[src/rtl/rns_pkg.sv]
// ---------------------------------------------------------------------------
// rns_pkg
// Shared definitions for the RNS datapath channels.
//   rns_state_e : state encoding of the sequential reduction FSM
//                 (IDLE=0, RUN=1, DONE=2)
//   RNS_M0..M2  : default channel moduli
//   RNS_PROD_W  : width of the 6x3 multiplier product feeding the reducers
// ---------------------------------------------------------------------------
package rns_pkg;

  typedef enum logic [1:0] {
    IDLE = 2'd0,
    RUN  = 2'd1,
    DONE = 2'd2
  } rns_state_e;

  localparam int RNS_M0     = 7;
  localparam int RNS_M1     = 8;
  localparam int RNS_M2     = 5;
  localparam int RNS_PROD_W = 9;

endpackage

[src/rtl/rns_cond_sub_step.sv]
// ---------------------------------------------------------------------------
// rns_cond_sub_step
// One step of MSB-first restoring division by a constant modulus.
// Shifts the next operand bit into the partial remainder and subtracts the
// modulus when the shifted value reaches it.
//   rem_in  [OUT_W:0] : current partial remainder (always < MODULUS)
//   bit_in            : next operand bit, MSB first
//   rem_out [OUT_W:0] : next partial remainder (always < MODULUS)
//   q_bit             : quotient bit produced by this step
// Purely combinational so it can be chained for an unrolled pipeline.
// ---------------------------------------------------------------------------
module rns_cond_sub_step #(
  parameter int OUT_W   = 3,
  parameter int MODULUS = 7
) (
  input  logic [OUT_W:0] rem_in,
  input  logic           bit_in,
  output logic [OUT_W:0] rem_out,
  output logic           q_bit
);

  // The shifted value is kept one bit wider than strictly needed so the
  // whole remainder register can be shifted in without a truncation; since
  // rem_in < MODULUS <= 2**OUT_W the top bit is always zero in practice.
  localparam int T_W = OUT_W + 2;
  localparam logic [T_W-1:0] MOD_T = T_W'(MODULUS);

  logic [T_W-1:0] t;

  // Shift-in followed by an unsigned compare/subtract. t < 2*MODULUS, so a
  // single conditional subtraction always leaves a value below MODULUS.
  always_comb begin
    t       = {rem_in, bit_in};
    q_bit   = (t >= MOD_T);
    rem_out = q_bit ? (OUT_W+1)'(t - MOD_T) : t[OUT_W:0];
  end

endmodule

[src/rtl/rns_mod_reduce_seq.sv]
// ---------------------------------------------------------------------------
// rns_mod_reduce_seq
// Sequential modular reduction of a binary product for one RNS channel.
// One operand bit is processed per clock, MSB first, producing both the
// residue (in_data mod MODULUS) and the quotient (in_data div MODULUS).
//   clk, rst     : rising-edge clock, asynchronous active-high reset
//   in_valid     : product on in_data is valid
//   in_ready     : high only in IDLE; the accept edge latches in_data
//   in_data      : IN_W-bit product
//   out_valid    : residue/quotient valid, held until out_ready
//   out_ready    : consumer accepts the result
//   out_residue  : OUT_W-bit residue
//   out_quotient : IN_W-bit quotient
// Result appears IN_W edges after the accept edge; one result per IN_W+2
// cycles when streaming with no backpressure.
// ---------------------------------------------------------------------------
module rns_mod_reduce_seq
  import rns_pkg::*;
#(
  parameter int IN_W    = RNS_PROD_W,
  parameter int OUT_W   = 3,
  parameter int MODULUS = RNS_M0
) (
  input  logic              clk,
  input  logic              rst,
  input  logic              in_valid,
  output logic              in_ready,
  input  logic [IN_W-1:0]   in_data,
  output logic              out_valid,
  input  logic              out_ready,
  output logic [OUT_W-1:0]  out_residue,
  output logic [IN_W-1:0]   out_quotient
);

  localparam int CNT_W = (IN_W > 1) ? $clog2(IN_W) : 1;

  // A modulus outside [2, 2**OUT_W] cannot be represented by the residue
  // port or would make the reduction meaningless, so refuse to elaborate.
  if (MODULUS < 2 || MODULUS > (1 << OUT_W)) begin : g_bad_modulus
    $fatal(1, "rns_mod_reduce_seq: MODULUS %0d outside [2, 2**OUT_W]", MODULUS);
  end

  rns_state_e        state_q, state_d;
  logic [IN_W-1:0]   operand_q, operand_d;
  logic [IN_W-1:0]   quot_q, quot_d;
  logic [OUT_W:0]    rem_q, rem_d;
  logic [CNT_W-1:0]  cnt_q, cnt_d;

  logic [OUT_W:0]    step_rem;
  logic              step_q_bit;

  // The datapath step always looks at the operand bit selected by the
  // counter; its result is only committed while in RUN.
  rns_cond_sub_step #(
    .OUT_W   (OUT_W),
    .MODULUS (MODULUS)
  ) u_step (
    .rem_in  (rem_q),
    .bit_in  (operand_q[cnt_q]),
    .rem_out (step_rem),
    .q_bit   (step_q_bit)
  );

  // Next-state and datapath update. Every register defaults to holding, so
  // the DONE state naturally keeps the result stable under backpressure.
  always_comb begin
    state_d   = state_q;
    operand_d = operand_q;
    quot_d    = quot_q;
    rem_d     = rem_q;
    cnt_d     = cnt_q;

    unique case (state_q)
      IDLE: begin
        if (in_valid) begin
          operand_d = in_data;
          rem_d     = '0;
          quot_d    = '0;
          cnt_d     = CNT_W'(IN_W - 1);
          state_d   = RUN;
        end
      end

      RUN: begin
        rem_d         = step_rem;
        quot_d[cnt_q] = step_q_bit;
        if (cnt_q == '0) begin
          state_d = DONE;
        end else begin
          cnt_d = cnt_q - 1'b1;
        end
      end

      DONE: begin
        // No new accept here: in_ready is low for the whole of DONE.
        if (out_ready) begin
          state_d = IDLE;
        end
      end

      default: begin
        state_d = IDLE;
      end
    endcase
  end

  // State and datapath registers; reset discards any operation in flight.
  always_ff @(posedge clk or posedge rst) begin
    if (rst) begin
      state_q   <= IDLE;
      operand_q <= '0;
      quot_q    <= '0;
      rem_q     <= '0;
      cnt_q     <= '0;
    end else begin
      state_q   <= state_d;
      operand_q <= operand_d;
      quot_q    <= quot_d;
      rem_q     <= rem_d;
      cnt_q     <= cnt_d;
    end
  end

  // Outputs come straight from registers; the remainder top bit is always
  // zero once a step has completed because the remainder stays < MODULUS.
  assign in_ready     = (state_q == IDLE);
  assign out_valid    = (state_q == DONE);
  assign out_residue  = rem_q[OUT_W-1:0];
  assign out_quotient = quot_q;

endmodule
[config.mk]
export PLATFORM = ihp-sg13g2
export DESIGN_NAME = rns_mod_reduce_seq
export DESIGN_NICKNAME = d
export VERILOG_FILES = /design/src/rtl/rns_pkg.sv /design/src/rtl/rns_cond_sub_step.sv /design/src/rtl/rns_mod_reduce_seq.sv
export SDC_FILE = /design/constraint.sdc
export NUM_CORES = 1
export LEC_CHECK = 0
export BUFFER_PORTS_ARGS = -buffer_cell sg13g2_buf_4
export CAP_MARGIN = 10
export CORE_MARGIN = 22
export CORE_UTILIZATION = 50
export CTS_BUF_LIST = sg13g2_buf_4 sg13g2_buf_8
export DETAILED_ROUTE_END_ITERATION = 7
export PLACE_DENSITY_LB_ADDON = 0.12
export SYNTH_ARGS = -nofsm -noshare
export SYNTH_HDL_FRONTEND = slang
export SYNTH_SLANG_ARGS = --single-unit
[constraint.sdc]
create_clock -name clk -period 1.4 [get_ports clk]
set_input_delay 0.28 -clock clk [delete_from_list [all_inputs] [get_ports clk]]
set_output_delay 0.28 -clock clk [all_outputs]
set_load 0.02 [all_outputs]
==> results.sh <==
export IMPL_path_class="flip-flop to flip-flop"
export IMPL_final_common_cell="buf_4"
export IMPL_tightest_slew_ps=286.2
export IMPL_p_total_mw=3.220
export IMPL_regArea_sq_um=1374
export IMPL_synth_top_cell_area_share=0.5254
export IMPL_clockRootBuffer="buf_4"
export IMPL_nets=186
export IMPL_numCtsBuffers=5
export IMPL_cp_arrival_ps=1350
export IMPL_switchingPower_mw=0.9213
export IMPL_period_needed_ps=1270
export IMPL_synth_cells=136
export IMPL_die_x_um=116.3
export IMPL_critical_path_required_ps=1480
export IMPL_cpPeakStageDelay_ps=250
export IMPL_io_pins=27
export IMPL_htree_levels=2
export IMPL_rsz0062_at_grt="no"
export IMPL_n_fill_cell=264
export IMPL_cts_buffer_depth=2
export IMPL_die_h_um=116.3
export IMPL_setup_viol=0
export IMPL_vias=1010
export IMPL_hold_path_class="primary input to flip-flop"
export IMPL_diodes=0
export IMPL_crit_fanout=8
export IMPL_ys_warn_count=1
export IMPL_overflow=0
export IMPL_fmax_ghz=0.7872
export IMPL_core_area_sq_um=4899
export IMPL_cts_setup_buffers=0
export IMPL_worstSetupEndpointType="flip-flop"
export IMPL_clock_sinks=28
export IMPL_drive_gt1_frac=0.2339
export IMPL_initial_core_util=0.5330
export IMPL_r2r_end="out_quotient[3]$_DFFE_PP0P_"
export IMPL_powerDensity_nw_per_um2=1057
export IMPL_p_int_mw=2.299
export IMPL_synth_largest_area_cell="dfrbpq_1"
export IMPL_syn_area_sq_um=2611
export IMPL_clk_latency_ps=190
export IMPL_finalSetupTns_ps=0
export IMPL_final_cell_mix="buf_4 (31), dfrbpq_1 (27), mux2_1 (21), nand2_1 (14), and2_1 (14)"
export IMPL_antenna_found_initial=0
export IMPL_postCtsHoldBufs=0
export IMPL_period_share=0.9074
export IMPL_postRouteWirelength_um=4419
export IMPL_core_rowCount=18
export IMPL_multi_input_area_sq_um=1116
export IMPL_syn_area_per_cell_sq_um=19.20
export IMPL_drtAntennaViolNets=0
export IMPL_power_leakage_nw=133.5
export IMPL_reg2reg_slack_ps=130
export IMPL_min_from="in_data[8]"
export IMPL_drt_initial_drc_count=40
export IMPL_drv_cap=0
export IMPL_synthTopCellsByArea="dfrbpq_1 (53%), mux2_1 (15%), and2_1 (4.9%)"
export IMPL_rr_worst_depth=6
export IMPL_clock_power_share=0.089
export IMPL_drc=0
export IMPL_min_path_cells=2
export IMPL_combPwrFrac=0.369
export IMPL_routedWlPerCell_um=25.84
export IMPL_switching_share=0.2861
export IMPL_gp_congestion=0.4954
export IMPL_numPortBuffers=26
export IMPL_grt_pass1_wl_um=7056
export IMPL_cp_startpoint="cnt_q[1]$_DFFE_PP0P_"
export IMPL_slowest_stage="dfrbpq_2"
export IMPL_clk_pin_slew_ps=50
export IMPL_nWellTaps=0
export IMPL_grt_pass1_vias=1129
export IMPL_yosysUniqueCellTypes=27
export IMPL_synth_seq_cells=28
export IMPL_max_slew_margin=0.8858
export IMPL_synth_nets=149
export IMPL_hpwlAfterDp_um=3598
export IMPL_routed_via_density=5.906
export IMPL_finalHoldViolCount=0
export IMPL_pwr_share_seq=0.542
export IMPL_r2r_start="cnt_q[1]$_DFFE_PP0P_"
export IMPL_area_delta_synth_final_pct=16.68
export IMPL_status="completed"
export IMPL_grt_max_degree=9
export IMPL_dr_pass1_iters=4
export IMPL_synth_seq_area_share=0.5254
export IMPL_cp_cell_sequence="mux2_2 -> a22oi_1 -> a221oi_1 -> nand2b_2 -> buf_1 -> mux2_1"
export IMPL_endpoint="out_quotient[3]$_DFFE_PP0P_"
export IMPL_clock_skew_ps=3.477
export IMPL_drv_fanout=0
export IMPL_drv_slew=0
export IMPL_cts_tree="built"
export IMPL_die_area_sq_um=13520
export IMPL_grtUsageTotal=0.04702
export IMPL_crit_path_start_kind="flip-flop"
export IMPL_ir_drop_mv=11.75
## area by class of cell
| cell class | count | share of cell area |
|---|---|---|
| Inverter | 2 | 0.003574 |
| Sequential cell | 28 | 0.4509 |
| Timing Repair Buffer | 37 | 0.1554 |
| Clock buffer | 5 | 0.02382 |
| Multi-Input combinational cell | 99 | 0.3663 |
## critical path: cells and delay by family (launching register included)
kind	cells	cell delay, ps
buffers and inverters	1	140
DFF	1	250
AOI/OAI and AO/OA	2	270
muxes	2	340
and+or+nand+nor	1	150
## routing by layer
| layer | vias up | wire, um | part of all wire | track usage |
|---|---|---|---|---|
| Metal3 | 14 | 1814 | 0.41 | 0.07234 |
| Metal1 | 561 | - | - | - |
| Metal2 | 435 | 2502 | 0.57 | 0.1202 |
| Metal5 | - | 0 | 0 | 0 |
| Metal4 | 0 | 102 | 0.023 | 0.001733 |
## through the flow
step	setup slack (ps)	instances	utilization	instance area, sq um	hold slack, ps
2_1_floorplan	318.6	136	-	2611	279.9
3_3_place_gp	170.6	166	0.6067	2972	296.2
3_5_place_dp	77.68	166	0.6067	2972	300.9
4_1_cts	65.52	171	0.6215	3045	264.7
5_1_grt	51.57	171	0.6219	3046	255.4
6_report	129.6	171	0.6219	3046	272.1
## state kept, by name, summed over array words and instances, names as in the netlist
register      count
cnt_q             4
rem_q             4
state_q           2
operand_q         9
out_quotient      9
## power by group through the flow
stage / clock network (mW) / registers (mW) / logic [mW]
2_1_floorplan: 0 / 1.73 / 0.881
3_5_place_dp: 0 / 1.76 / 1.20
3_3_place_gp: 0 / 1.75 / 1.17
4_1_cts: 0.296 / 1.75 / 1.21
6_report: 0.287 / 1.75 / 1.19
5_1_grt: 0.324 / 1.77 / 1.31
## what timing repair did
item,CTS,global route
endpoints found under the hold margin,0,0
resized for setup,0,1
endpoints found under the setup margin,0,8
## synth_stat cells
cell / count
or3_2: 1
buf_16: 1
nor2_2: 2
nor3_1: 3
and3_1: 2
nand3_1: 4
nand4_1: 1
inv_1: 2
a21o_1: 1
nor2b_2: 2
nor2_1: 8
a22oi_1: 4
nand2_1: 14
mux2_2: 1
dfrbpq_1: 28
nor2b_1: 3
and2_1: 14
nand2b_2: 1
nand2b_1: 4
buf_4: 1
nand3b_1: 1
buf_1: 4
buf_8: 1
a21oi_1: 4
a221oi_1: 2
mux2_1: 21
o21ai_1: 6
## worst min-delay path by stage
| stage | endpoint | slack (ps) |
|---|---|---|
| 2_1_floorplan | rem_q[3]$_DFFE_PP0P_ | 280 |
| 3_3_place_gp | rem_q[3]$_DFFE_PP0P_ | 300 |
| 3_5_place_dp | rem_q[3]$_DFFE_PP0P_ | 300 |
| 4_1_cts | operand_q[7]$_DFFE_PP0P_ | 260 |
| 5_1_grt | operand_q[7]$_DFFE_PP0P_ | 260 |
| 6_report | operand_q[8]$_DFFE_PP0P_ | 270 |
## cells by family (layout without fill, tap and decap cells)
group / Yosys count / count (layout) / share of synthesized area
muxes: 22 / 22 / 0.1536
and+or+nand+nor: 60 / 60 / 0.2064
DFF: 28 / 28 / 0.5254
buffers and inverters: 9 / 44 / 0.04726
AOI/OAI and AO/OA: 17 / 17 / 0.06735
(Power assumes the default switching activity.)
